### src/rtl/trace_line_arbiter.sv
// rtl/trace_line_arbiter.sv - line-granular round-robin arbiter feeding one cpu_checker char stream; optional LINE_STATS_EN counters
module trace_line_arbiter #(
  parameter int N_REQ    = 4,
  parameter int IDX_W    = 2,
  parameter int MAX_LINE = 64
) (
  input  logic                 clk,
  input  logic                 reset,
  input  logic [N_REQ-1:0]     req_valid_i,
  input  logic [8*N_REQ-1:0]   req_char_i,
  output logic [N_REQ-1:0]     req_ready_o,
  output logic [7:0]           out_char_o,
  input  logic [1:0]           chk_format_type_i,
  input  logic [3:0]           chk_error_code_i,
  output logic                 res_valid_o,
  output logic [IDX_W-1:0]     res_id_o,
  output logic [1:0]           res_format_o,
  output logic [3:0]           res_error_o,
  output logic                 res_abort_o,
  output logic                 busy_o
`ifdef LINE_STATS_EN
  ,
  output logic [15:0]          line_count_o,
  output logic [15:0]          bad_count_o
`endif
);

  localparam int         LEN_W    = $clog2(MAX_LINE) + 1;
  localparam logic [7:0] EOL_CHAR = 8'h23;
  localparam logic [7:0] NUL_CHAR = 8'h00;

  typedef enum logic [1:0] {IDLE, STREAM, WAIT1, WAIT2} state_t;

  state_t             state_q;
  logic [IDX_W-1:0]   grant_q;
  logic [IDX_W-1:0]   rr_ptr_q;
  logic [LEN_W-1:0]   len_q;
  logic [N_REQ-1:0]   req_ready_q;
  logic [7:0]         out_char_q;
  logic               res_valid_q;
  logic [IDX_W-1:0]   res_id_q;
  logic [1:0]         res_format_q;
  logic [3:0]         res_error_q;
  logic               res_abort_q;

  logic [IDX_W-1:0]   pick_d;
  logic [N_REQ-1:0]   pick_onehot_d;
  logic [7:0]         gchar_d;
  logic               xfer_d;
  logic               abort_d;

  // First valid requester strictly after ptr, wrapping around.
  function automatic logic [IDX_W-1:0] rr_pick(input logic [N_REQ-1:0] valid,
                                               input logic [IDX_W-1:0] ptr);
    logic [IDX_W-1:0] sel;
    logic             hit;
    int               idx;
    sel = '0;
    hit = 1'b0;
    for (int k = 1; k <= N_REQ; k++) begin
      idx = (int'(ptr) + k) % N_REQ;
      if (!hit && valid[idx]) begin
        sel = IDX_W'(idx);
        hit = 1'b1;
      end
    end
    return sel;
  endfunction

  // Arbitration pick, granted character, and transfer/abort decode
  always_comb begin
    pick_d                = rr_pick(req_valid_i, rr_ptr_q);
    pick_onehot_d         = '0;
    pick_onehot_d[pick_d] = 1'b1;
    gchar_d               = req_char_i[8*grant_q +: 8];
    xfer_d                = |(req_valid_i & req_ready_q);
    // A stall, or a non-terminating character filling the last slot, ends the line early.
    abort_d               = !xfer_d ||
                            ((gchar_d != EOL_CHAR) && (len_q == LEN_W'(MAX_LINE - 1)));
  end

  // Line-grant FSM with registered stream and verdict outputs
  always_ff @(posedge clk) begin
    if (reset) begin
      state_q      <= IDLE;
      grant_q      <= '0;
      rr_ptr_q     <= IDX_W'(N_REQ - 1);
      len_q        <= '0;
      req_ready_q  <= '0;
      out_char_q   <= NUL_CHAR;
      res_valid_q  <= 1'b0;
      res_id_q     <= '0;
      res_format_q <= 2'd0;
      res_error_q  <= 4'd0;
      res_abort_q  <= 1'b0;
    end else begin
      res_valid_q <= 1'b0;
      out_char_q  <= NUL_CHAR;
      case (state_q)
        IDLE: begin
          if (|req_valid_i) begin
            grant_q     <= pick_d;
            rr_ptr_q    <= pick_d;
            len_q       <= '0;
            req_ready_q <= pick_onehot_d;
            state_q     <= STREAM;
          end
        end
        STREAM: begin
          if (xfer_d) begin
            out_char_q <= gchar_d;
            len_q      <= len_q + LEN_W'(1);
          end
          if (abort_d) begin
            req_ready_q  <= '0;
            res_valid_q  <= 1'b1;
            res_abort_q  <= 1'b1;
            res_format_q <= 2'd0;
            res_error_q  <= 4'd0;
            res_id_q     <= grant_q;
            state_q      <= IDLE;
          end else if (gchar_d == EOL_CHAR) begin
            req_ready_q <= '0;
            state_q     <= WAIT1;
          end
        end
        WAIT1: begin
          // The checker latches '#' on the next edge; its verdict follows one cycle later.
          state_q <= WAIT2;
        end
        WAIT2: begin
          res_valid_q  <= 1'b1;
          res_abort_q  <= 1'b0;
          res_format_q <= chk_format_type_i;
          res_error_q  <= chk_error_code_i;
          res_id_q     <= grant_q;
          state_q      <= IDLE;
        end
        default: begin
          req_ready_q <= '0;
          state_q     <= IDLE;
        end
      endcase
    end
  end

  assign req_ready_o  = req_ready_q;
  assign out_char_o   = out_char_q;
  assign res_valid_o  = res_valid_q;
  assign res_id_o     = res_id_q;
  assign res_format_o = res_format_q;
  assign res_error_o  = res_error_q;
  assign res_abort_o  = res_abort_q;
  assign busy_o       = (state_q != IDLE);

`ifdef LINE_STATS_EN
  logic [15:0] line_count_q;
  logic [15:0] bad_count_q;
  logic        bad_line_d;

  assign bad_line_d = res_abort_q | (res_format_q == 2'd0) | (res_error_q != 4'd0);

  // Saturating line statistics, counted off the registered verdict pulse
  always_ff @(posedge clk) begin
    if (reset) begin
      line_count_q <= 16'h0000;
      bad_count_q  <= 16'h0000;
    end else if (res_valid_q) begin
      if (line_count_q != 16'hFFFF) line_count_q <= line_count_q + 16'h0001;
      if (bad_line_d && (bad_count_q != 16'hFFFF)) bad_count_q <= bad_count_q + 16'h0001;
    end
  end

  assign line_count_o = line_count_q;
  assign bad_count_o  = bad_count_q;
`else
  // Statistics counters are not built in this configuration.
`endif

endmodule

### config.mk
export PLATFORM = ihp-sg13g2
export DESIGN_NAME = trace_line_arbiter
export DESIGN_NICKNAME = d
export VERILOG_FILES = /design/src/rtl/trace_line_arbiter.sv
export SDC_FILE = /design/constraint.sdc
export NUM_CORES = 1
export LEC_CHECK = 0
export ABC_AREA = 0
export BUFFER_PORTS_ARGS = -buffer_cell sg13g2_buf_2
export CORE_MARGIN = 20
export CORE_UTILIZATION = 35
export CTS_CLUSTER_DIAMETER = 200
export DETAILED_ROUTE_END_ITERATION = 10
export MAX_ROUTING_LAYER = Metal4
export PLACE_DENSITY = 0.58
export SETUP_SLACK_MARGIN = 0.1
export SYNTH_ARGS = -nofsm -noshare
export SYNTH_HDL_FRONTEND = slang
export SYNTH_SLANG_ARGS = --single-unit
### constraint.sdc
create_clock -name clk -period 2.7 [get_ports clk]
set_clock_uncertainty 0.2 [all_clocks]
set_input_delay 0.27 -clock clk [delete_from_list [all_inputs] [get_ports clk]]
set_output_delay 0.27 -clock clk [all_outputs]
set_load 0.02 [all_outputs]
; ---- Word level (Yosys, flattened, before mapping)
; Index checks and enable logic that the tools add are counted.
[totals]
input_bits = 44
ff_bits = 35
[op_classes]
n_mux = 42
bitwise_logic = 7
reduce_logical = 26
order_cmp = 6
n_shift = 1
eq_ne = 10
n_addsub = 5
[ops]
columns = cell, count
row1 = indexed part select 32 x 6 -> 8 bit, 1
row2 = two-way mux 2 bit, 9
row3 = "less-than comparator 3 x 4 -> 1 bit, second input constant", 4
row4 = two-way mux 4 bit, 4
row5 = case mux 4 bit (2 select lines), 2
row6 = two-way mux 1 bit, 14
row7 = two-way mux 7 bit, 2
row8 = case mux 7 bit (2 select lines), 1
row9 = binary-select mux 1 bit (select 2 bit), 4
row10 = "== test 8 x 6 -> 1 bit, second input constant", 1
row11 = "!= test 8 x 6 -> 1 bit, second input constant", 1
row12 = case mux 2 bit (2 select lines), 2
row13 = case mux 2 bit (4 select lines), 1
row14 = OR reduction 2 bit, 4
row15 = OR reduction 4 bit, 2
row16 = "adder 7 x 1 -> 7 bit, second input constant", 1
row17 = "== test 7 x 6 -> 1 bit, second input constant", 1
row18 = "!= test 2 bit, second input constant", 3
row19 = AND reduction 2 bit, 3
row20 = AND reduction 3 bit, 2
row21 = nonzero test 2 bit, 3
row22 = logical AND 1 bit, 5
row23 = "adder 2 x 1 -> 2 bit, second input constant", 2
row24 = "adder 2 bit, second input constant", 2
row25 = other kinds (14), 23

; ---- Depth between registers and ports, before layout
; Gate-level depths: netlist (run 1).
[logic_depth]
word_depth = 22
ltp_mapped = 7
depth_no_buf = 5

; ---- Worst setup path before layout (run 1)
; No wires, ideal clock.
[synth_timing]
path_type = register to register
startpoint = register grant_q[0]
endpoint = register req_ready_q[3], in the netlist req_ready_o[3]
n_path_buf = 1
path_slack_ns = 1.185
arrival_ns = 1.193
stages_incl_launch_ff = 7
setup_ns = 0.122
path_cell_list = dfrbpq_1 > buf_16 > mux4_1 > nor2_2 > nand4_1 > a221oi_1 > mux2_1
[synth_via]
elab_chain_len = 6
[synth_lines]
columns = element, line_no
row1 = from (decl), 35  ; logic [IDX_W-1:0] grant_q;
row2 = from (signal assigned), 102  ; grant_q <= pick_d;
row3 = indexed part select 32 x 6 -> 8 bit *, 75  ; gchar_d = req_char_i[8*grant_q +: 8];
row4 = != test 8 x 6 -> 1 bit, 79  ; ((gchar_d != EOL_CHAR) && (len_q == LEN_W'(MAX_LINE - 1)));
row5 = logical AND 1 bit, 79
row6 = logical OR 1 bit, 78  ; abort_d = !xfer_d ||
row7 = != test 3 bit (no source line) / two-way mux 4 bit (equally long branches), -
row8 = AND reduction 3 bit (no source line) / case mux 4 bit (2 select lines) (equally long branches), -
row9 = to (signal assigned), 105  ; req_ready_q <= pick_onehot_d;
row10 = to (decl), 38  ; logic [N_REQ-1:0] req_ready_q;
; Mark *: on every way between the ends. The rest lies on a longest branch, timed or not.
; A chain may end at the register's enable or synchronous reset.

; ---- Worst setup path after layout (run 1)
; Ends and elaborated chain as after synthesis.

==> impl_metrics.json, run 1 <==
{
  "whs_ps": 16.0,
  "coreArea_um2": 9480,
  "cts_tree": "built",
  "routed-wl-metal3_um": 3050,
  "routed-via-count": 1639,
  "metal4_usage_pct": 0,
  "clkLatencyLatePin_ps": 220,
  "dieWidth_um": 141,
  "max_freq_ghz": 0.505,
  "vias_per_cell": 5.27,
  "grt_use_metal2_pct": 13.3,
  "hp-class": "in2reg",
  "routed_wl_um": 7370,
  "die_y_um": 141,
  "outcome": "finished, final reports clean",
  "seq_area_frac_synth_pct": 48.2,
  "nWellTaps": 0,
  "path_cells": "buf_1 > mux4_1 > nor2_2 > nand4_1 > a221oi_1 > mux2_1",
  "avgSynthCellArea_um2": 18.4,
  "grt_pass1_vias": 1715,
  "drive_gt1_share_pct": 26.0,
  "slowest_stage": "mux4_1",
  "synthTopCellsByCount": "dfrbpq_1 (35), nand2_1 (19), nor2_1 (13), o21ai_1 (13)",
  "place_congestion": 0.632,
  "cp.arrival_ps": 1890,
  "fin_crit_sh_pct": 73.3,
  "nets": 352,
  "cts.sinks": 35,
  "ir_worst_vdd_v": 0.00282,
  "setup_violations": 0,
  "initial_core_util_pct": 37.5,
  "ios": 67,
  "placementRows": 25,
  "power_density_nw_per_um2": 253,
  "wl_metal2_um": 4240,
  "slew_violations": 0,
  "synth.distinct_cells": 32,
  "metal3_usage_pct": 8.10,
  "hpwlAfterDp_um": 5980,
  "cts.repair.resized": 0,
  "period_needed_ps": 1980,
  "maxSlewHeadroom_pct": 84.6,
  "root_buffer": "buf_4",
  "worst_ep_required_time_ps": 2610,
  "synth-main-ff-cell": "dfrbpq_1",
  "fin_setup_tns_ps": 0,
  "route.metal4.wl_um": 82,
  "cts_made_buffers": 9,
  "synth_top_area_share_pct": 48.2,
  "cts_buffer_depth": 2,
  "crit_path_start_kind": "flip-flop",
  "slowest_delay_ps": 340,
  "antenna_found_initial": 0,
  "critPathKind": "reg2reg",
  "syn_area_um2": 3560,
  "clk_pin_slew_ps": 40,
  "h-tree-depth": 3,
  "grt_usage_pct": 7.22,
  "synthCells": 193,
  "yosysMostFrequentCell": "dfrbpq_1",
  "io_buffers": 66,
  "cp_max_fo": 8,
  "firstDrtPassIters": 4,
  "cap_violations": 0,
  "n_antenna_cell": 0,
  "drv_fanout": 0,
  "wl_per_cell_um": 23.7,
  "ys_seq_elements": 35,
  "grt_busiest_layer": "Metal2",
  "synth.yosys.warnings": 1,
  "grt_pass1_wl_um": 10900,
  "worst_pin_slew_ps": 385,
  "grt_max_degree": 9,
  "die-area_um2": 19800,
  "first_iter_violations": 111,
  "synthTopCellsByArea": "dfrbpq_1 (48%), mux4_1 (8.6%), mux2_1 (4.1%), nand2_1 (3.9%), o21ai_1 (3.3%)",
  "critPathCaptureType": "flip-flop",
  "drcViolationCount": 0,
  "yosysTopAreaCell": "dfrbpq_1",
  "rsz0062_at_grt": "false",
  "fill_cells": 570,
  "area_delta_synth_final_pct": 27.9,
  "ant_nets": 0,
  "grt-ovfl-total": 0,
  "power.leakage_nw": 329,
  "hold_viol": 0
}
## worst max-delay path: cells and delay by family (launching register included)
kind / cells / cell delay, ps
AOI/OAI and AO/OA: 1 / 280
buffers and inverters: 1 / 320
DFF: 1 / 190
muxes: 2 / 560
and+or+nand+nor: 2 / 310
## sequential cells by signal, indices dropped and copies added (netlist names)
name / cells
out_char_o: 8
len_q: 7
req_ready_o: 4
res_error_o: 4
grant_q: 2
res_format_o: 2
res_id_o: 2
rr_ptr_q: 2
state_q: 2
res_abort_o: 1
res_valid_o: 1
## layout by cell type (no fill, tap or decap), drive strengths merged, types with 5 or more instances in the layout
cell type,synthesis,layout
o21ai,13,13
tiehi,1,35
nor3,8,8
nor2,15,15
and2,13,13
dlygate4sd3,0,5
mux4,8,8
a21oi,9,9
nand2,19,19
nor2b,13,13
buf,9,83
dfrbpq,35,35
inv,7,12
mux2,8,8
## logic make-up after synthesis
group | share of synthesized area (%)
XOR/XNOR | 1.63
buffers and inverters | 5.30
multiplexers | 12.6
AO/OA/AOI/OAI | 9.69
other | 0.204
AND/OR/NAND/NOR | 22.3
flip-flops | 48.2
## stage by stage
step	util, %	total power (W)	std cells	worst slack, ps	instance area [µm²]
2_1_floorplan	-	0.000862	227	1180	3800
3_3_place_gp	45.5	0.000905	292	766	4310
3_5_place_dp	45.5	0.000906	292	740	4310
4_1_cts	48.0	0.00116	311	713	4550
5_1_grt	48.0	0.00120	311	620	4550
6_report	48.0	0.00115	311	721	4550
## metal layers
metal / part of all wire [%] / up-vias
Metal5: 0 / -
Metal4: 1.1 / 0
Metal3: 41 / 23
Metal2: 58 / 697
Metal1: - / 919
## area by class of cell
cell class / instances / area, µm² / area share (%)
clock buffers: 9 / 131 / 2.87
clock inverters: 5 / 27.2 / 0.598
inverters: 7 / 38.1 / 0.837
multi-input cells: 141 / 1650 / 36.2
flip-flops and latches: 35 / 1710 / 37.7
tie cells: 35 / 254 / 5.58
repair buffers: 79 / 738 / 16.2
## final timing paths
kind                                      from  slack, ps                            to  cells past startpoint
setup / recovery       grant_q[0]$_SDFFE_PP0P_        720   req_ready_o[3]$_SDFFE_PP0P_                      6
hold / removal             chk_error_code_i[0]         20   res_error_o[0]$_SDFFE_PP0P_                      3
setup reg to reg       grant_q[0]$_SDFFE_PP0P_        720   req_ready_o[3]$_SDFFE_PP0P_                      6
hold reg to reg   res_format_o[1]$_SDFFE_PP0P_         90  res_format_o[1]$_SDFFE_PP0P_                      2
## report_power, final
part / internal, W / switching, W
Combinational: 0.0000873 / 0.0000801
Sequential: 0.000724 / 0.0000105
Clock: 0.000127 / 0.000123
## repair_timing
| item | CTS | global route |
|---|---|---|
| hold buffers | 5 | 0 |
| setup buffers | 0 | 0 |
| hold endpoints to repair | 5 | 0 |
Power figures use the tool's default switching activity.
==> run 2, diff against run 1 <==
- PLACE_DENSITY: 0.58 -> 0.6
- clock period: 2.7 -> 1.6 ns (I/O delays scaled with it)
==> run 2 against run 1 <==
Sequential power increased by 69%. Register-to-register slack worse by 680 ps. Critical path depth rose by 2. Count of clock-buffer cells in the layout increased by 2. Power is 74% higher. Largest cell class unchanged. Die area is the same. Via count rose by 4.9%. Cell count is 8.7% higher. Combinational power rose by 89%. Setup slack worse by 680 ps. Routed wire length is 6.5% higher. Final area increased by 5.9%.
==> impl_metrics.json, run 2 (synthesis results as in run 1) <==
{
  "outcome": "finished, final reports clean",
  "total_power_w": 0.00200,
  "final_cell_mix": "buf_2 (71), tiehi (35), dfrbpq_1 (34)",
  "die_y_um": 141,
  "setup_ws_ps": 39.1,
  "cap_violations": 0,
  "rsz0062_at_grt": "true",
  "grt_pass1_vias": 1843,
  "max_freq_ghz": 0.641,
  "antenna_found_initial": 0,
  "ir_worst_vdd_v": 0.00374,
  "place_area_um2": 4470,
  "cts_tree": "built",
  "power_density_nw_per_um2": 415,
  "ios": 67,
  "crit_family": "multiplexers",
  "initial_core_util_pct": 37.5,
  "worst_pin_slew_ps": 271,
  "clk_pin_slew_ps": 40,
  "fin_crit_sh_pct": 97.6,
  "routed_wl_um": 7850,
  "io_buffers": 66,
  "dieWidth_um": 141,
  "dp_worst_setup_slack_ps": -21.8,
  "grt_max_degree": 9,
  "placementRows": 25,
  "route.metal4.wl_um": 25,
  "slowest_delay_ps": 200,
  "drv_fanout": 0,
  "nWellTaps": 0,
  "first_iter_violations": 80,
  "cts.sinks": 35,
  "hpwlAfterDp_um": 6240,
  "grt_pass1_wl_um": 12000,
  "largest_register_ffs": 8,
  "fin_util_pct": 50.9,
  "critPathCaptureType": "flip-flop",
  "power.leakage_nw": 317,
  "coreArea_um2": 9480,
  "path_cells": "buf_8 > mux4_1 > and2_2 > nand4_1 > buf_4 > a221oi_1 > buf_2 > mux2_1",
  "slew_violations": 0,
  "nets": 377,
  "layout.cells.most_common": "buf_2",
  "clkLatencyLatePin_ps": 230,
  "drcViolationCount": 0,
  "cts_buffer_depth": 2,
  "hp-class": "in2reg",
  "drive_gt1_share_pct": 26.9,
  "routed-wl-metal3_um": 2960,
  "crit_path_start_kind": "flip-flop",
  "area_delta_synth_final_pct": 35.5,
  "cts_made_buffers": 9,
  "critPathKind": "reg2reg",
  "vias_per_cell": 5.09,
  "grt_usage_pct": 7.85,
  "hp-start": "req_char_i[5]",
  "period_needed_ps": 1560,
  "root_buffer": "buf_4",
  "h-tree-depth": 3,
  "wl_metal2_um": 4860,
  "setup_violations": 0,
  "worst_ep_required_time_ps": 1520,
  "ant_nets": 0,
  "reg2reg_from": "grant_q[0]$_SDFFE_PP0P_",
  "fin_setup_tns_ps": 0,
  "fill_cells": 551,
  "maxSlewHeadroom_pct": 89.2,
  "cp_max_fo": 6,
  "wl_per_cell_um": 23.2,
  "cp.arrival_ps": 1480,
  "crit_buf_inv": 3,
  "stdcell_area_um2": 4820,
  "routed-via-count": 1719,
  "n_antenna_cell": 0,
  "slowest_stage": "dfrbpq_2",
  "place_congestion": 0.643,
  "die-area_um2": 19800,
  "grt-ovfl-total": 0,
  "firstDrtPassIters": 4,
  "hold_viol": 0,
  "cp-startpoint": "grant_q[0]$_SDFFE_PP0P_"
}
[run 2: cell count changes in the layout (fill, tap and decap cells not counted)]
cell	delta
a21oi_2	+1
dlygate4sd3_1	+2
buf_1	+17
buf_2	+5
buf_8	+2
dfrbpq_1	-1
dfrbpq_2	+1
a21oi_1	-1
buf_4	+1
[run 2: worst min-delay path, cell delays in order]
cell and delay, ps:
buf_2 60, mux4_1 180, and2_1 70
[run 2: worst paths after layout]
path	cells past startpoint	slack, ps	endpoint
worst max register to register	8	40	req_ready_o[3]$_SDFFE_PP0P_
worst min register to register	2	100	res_error_o[0]$_SDFFE_PP0P_
worst min-delay path	3	70	out_char_o[5]$_SDFF_PP0_
worst max-delay path	8	40	req_ready_o[3]$_SDFFE_PP0P_
[run 2: layer usage]
| metal | track usage (%) | part of all wire (%) |
|---|---|---|
| Metal2 | 15.7 | 62 |
| Metal3 | 7.87 | 38 |
| Metal4 | 0 | 0.32 |
| Metal5 | - | 0 |
[run 2: final cells by class]
| type | instances | area, µm² | area share (%) |
|---|---|---|---|
| clock inverter | 5 | 27.2 | 0.565 |
| sequential | 35 | 1720 | 35.6 |
| multi-input combinational | 141 | 1650 | 34.3 |
| tie | 35 | 254 | 5.27 |
| inverter | 7 | 38.1 | 0.790 |
| clock buffer | 11 | 145 | 3.01 |
| timing repair buffer | 104 | 987 | 20.5 |
[run 2: power breakdown]
group,internal [W],total [W],switching [W]
clock network,0.000229,0.000444,0.000215
registers,0.00122,0.00124,0.0000183
logic,0.000172,0.000316,0.000143
[run 2: metrics by stage]
step	hold slack, ps	std cells
2_1_floorplan	55.6	227
3_3_place_gp	82.5	307
3_5_place_dp	87.8	307
4_1_cts	57.6	334
5_1_grt	47.0	338
6_report	69.9	338
[run 2: repair_timing]
item | in CTS | in global routing
endpoints found under the hold margin | 8 | 0
gates resized for setup | 0 | 3
endpoints found under the setup margin | 10 | 14
pin swaps | 3 | 3
setup buffers | 4 | 4
hold buffers | 7 | 0
==> run 3, diff against run 2 <==
- ABC_AREA: 0 -> 1
- PLACE_DENSITY: 0.6 -> 0.59
==> run 3 against run 2 <==
First-iteration DRC count fell by 15%. Setup slack improved by 68 ps. Synthesized cell count rose by 54%. Power rose by 58%. Critical path depth rose by 6. Clock power fell by 1%. Critical path type unchanged.
==> impl_metrics.json, run 3 <==
{
  "routed-via-count": 2069,
  "ir_worst_vdd_v": 0.00780,
  "clk_pin_slew_ps": 40,
  "layout.cells.most_common": "nand2_1",
  "ant_nets": 0,
  "rsz0062_at_grt": "true",
  "syn_area_um2": 4020,
  "routed_wl_um": 8210,
  "yosysTopAreaCell": "dfrbpq_1",
  "nets": 473,
  "hpwlAfterDp_um": 6580,
  "crit_family": "simple AND/OR/NAND/NOR gates",
  "synth-main-ff-cell": "dfrbpq_1",
  "critical_path_depth": 14,
  "cp.arrival_ps": 1400,
  "synth_xor_area_share_pct": 0.362,
  "crit_path_start_kind": "flip-flop",
  "drv_fanout": 0,
  "coreArea_um2": 10900,
  "synth-simple-area-share_pct": 45.1,
  "crit_end": "req_ready_o[0]$_SDFFE_PP0P_",
  "fin_util_pct": 48.1,
  "synthTopCellsByArea": "dfrbpq_1 (43%), nand2_1 (20%), nand3_1 (5.2%), nor2_1 (4.7%), nand2_2 (4.1%)",
  "grt_pass1_wl_um": 12800,
  "avgSynthCellArea_um2": 13.5,
  "outcome": "finished, final reports clean",
  "wl_per_cell_um": 19.0,
  "antenna_found_initial": 0,
  "drcViolationCount": 0,
  "power.leakage_nw": 371,
  "place_area_um2": 4760,
  "setup_violations": 0,
  "multi_input_area_um2": 2010,
  "synth_comb_area_leader": "simple AND/OR/NAND/NOR gates",
  "cp_max_fo": 7,
  "stdcell_area_um2": 5230,
  "slowest_delay_ps": 250,
  "regToRegEndpoint": "req_ready_o[0]$_SDFFE_PP0P_",
  "die_y_um": 147,
  "fill_cells": 700,
  "seq_area_frac_synth_pct": 42.7,
  "reg2reg_depth": 14,
  "nWellTaps": 0,
  "synth.distinct_cells": 26,
  "cp-startpoint": "grant_q[0]$_SDFFE_PP0P_",
  "grt_usage_pct": 7.32,
  "drive_gt1_share_pct": 31.7,
  "place_congestion": 0.651,
  "first_iter_violations": 68,
  "placementRows": 27,
  "final_cell_mix": "nand2_1 (96), buf_2 (66), tiehi (35)",
  "crit_buf_inv": 3,
  "ff2ff_setup_slack_ps": 110,
  "dieWidth_um": 147,
  "max_freq_ghz": 0.670,
  "grt-ovfl-total": 0,
  "cts_made_buffers": 9,
  "power_density_nw_per_um2": 604,
  "reg2reg_from": "grant_q[0]$_SDFFE_PP0P_",
  "synth.yosys.warnings": 1,
  "ys_seq_elements": 35,
  "route.metal4.wl_um": 31,
  "grt_max_degree": 9,
  "yosysMostFrequentCell": "nand2_1",
  "whs_ps": 22.4,
  "wl_metal2_um": 4750,
  "clkLatencyLatePin_ps": 230,
  "cts_buffer_depth": 2,
  "cts.sinks": 35,
  "slew_violations": 0,
  "area_delta_synth_final_pct": 30.2,
  "ios": 67,
  "io_buffers": 66,
  "seq_area_um2": 1720,
  "vias_per_cell": 4.79,
  "synth-compound-area-share_pct": 2.76,
  "n_antenna_cell": 0,
  "slowest_stage": "dfrbpq_2",
  "cpMostUsedCell": "nand2_2",
  "hp-class": "in2reg",
  "cap_violations": 0,
  "synthCells": 297,
  "synthTopCellsByCount": "nand2_1 (110), dfrbpq_1 (35), nor2_1 (26)",
  "worst_ep_required_time_ps": 1510,
  "critPathCaptureType": "flip-flop",
  "total_power_w": 0.00316,
  "cts_tree": "built",
  "fin_setup_tns_ps": 0,
  "root_buffer": "buf_4",
  "critPathKind": "reg2reg",
  "path_cells": "inv_4 > buf_8 > nand2_2 > nand3_1 > nand2_2 > nand2_2 > nor2_2 > nand2_2 > nand2_2 > nand3_1 > buf_1 > nand2_1 > nand2_1 > nor2b_1",
  "synth_top_area_share_pct": 42.7,
  "initial_core_util_pct": 36.9,
  "fin_crit_sh_pct": 93.3,
  "maxSlewHeadroom_pct": 89.0,
  "firstDrtPassIters": 5,
  "largest_register_ffs": 8,
  "worst_pin_slew_ps": 275,
  "period_needed_ps": 1490,
  "grt_pass1_vias": 2117,
  "routed-wl-metal3_um": 3420,
  "h-tree-depth": 3,
  "die-area_um2": 21600,
  "hold_viol": 0,
  "synthMuxAreaShare_pct": 0
}
run 3: how the worst min path moves through the flow:
stage / depth (start not counted) / start / slack [ps] / endpoint
4_1_cts: 4 / reset / 10 / res_error_o[3]$_SDFFE_PP0P_
3_5_place_dp: 2 / res_format_o[0]$_SDFFE_PP0P_ / 90 / res_format_o[0]$_SDFFE_PP0P_
5_1_grt: 5 / req_char_i[4] / 10 / out_char_o[4]$_SDFF_PP0_
3_3_place_gp: 2 / res_format_o[1]$_SDFFE_PP0P_ / 80 / res_format_o[1]$_SDFFE_PP0P_
6_report: 4 / reset / 20 / res_error_o[3]$_SDFFE_PP0P_
2_1_floorplan: 2 / chk_error_code_i[0] / 60 / res_error_o[0]$_SDFFE_PP0P_
run 3: through the flow:
stage,setup WS [ps],cells
global placement,89.7,400
floorplan,274,331
finish,107,432
global route,29.8,432
CTS,121,420
detailed placement,27.1,400
run 3: per-layer routing:
layer,up-vias,share of wire [%],global-route usage [%]
Metal1,1192,-,-
Metal2,865,58,13.7
Metal3,12,42,8.04
Metal4,0,0.38,0
Metal5,-,0,-
run 3: logic make-up after synthesis:
kind of cell / after synthesis
other: 1
flip-flops: 35
XOR/XNOR: 1
AND/OR/NAND/NOR: 219
buffers and inverters: 29
AO/OA/AOI/OAI: 12
run 3: what timing repair did:
action	4_1_cts	5_1_grt
hold buffers	6	0
gates resized for setup	6	24
pin swaps	0	14
setup buffers	0	12
hold endpoints to repair	6	0
setup endpoints to repair	12	13
run 3: area by class of cell:
cell class	instances	share of cell area, %
tie cells	35	4.86
repair buffers	96	18.3
clock buffers	9	2.50
clock inverters	5	0.521
flip-flops and latches	35	32.9
inverters	20	2.50
multi-input cells	232	38.4
run 3: where the power goes:
part,internal [W],switching (W)
Sequential,0.00137,0.0000876
Combinational,0.000564,0.000698
Clock,0.000216,0.000223
Total,0.00215,0.00101
run 3: worst register-to-register path, stage delays in order (launching register included):
cell	delay, ps
dfrbpq_2	250
inv_4	50
buf_8	80
nand2_2	30
nand3_1	80
nand2_2	60
nand2_2	60
nor2_2	60
nand2_2	70
nand2_2	50
nand3_1	140
buf_1	110
nand2_1	30
nand2_1	40
nor2b_1	50
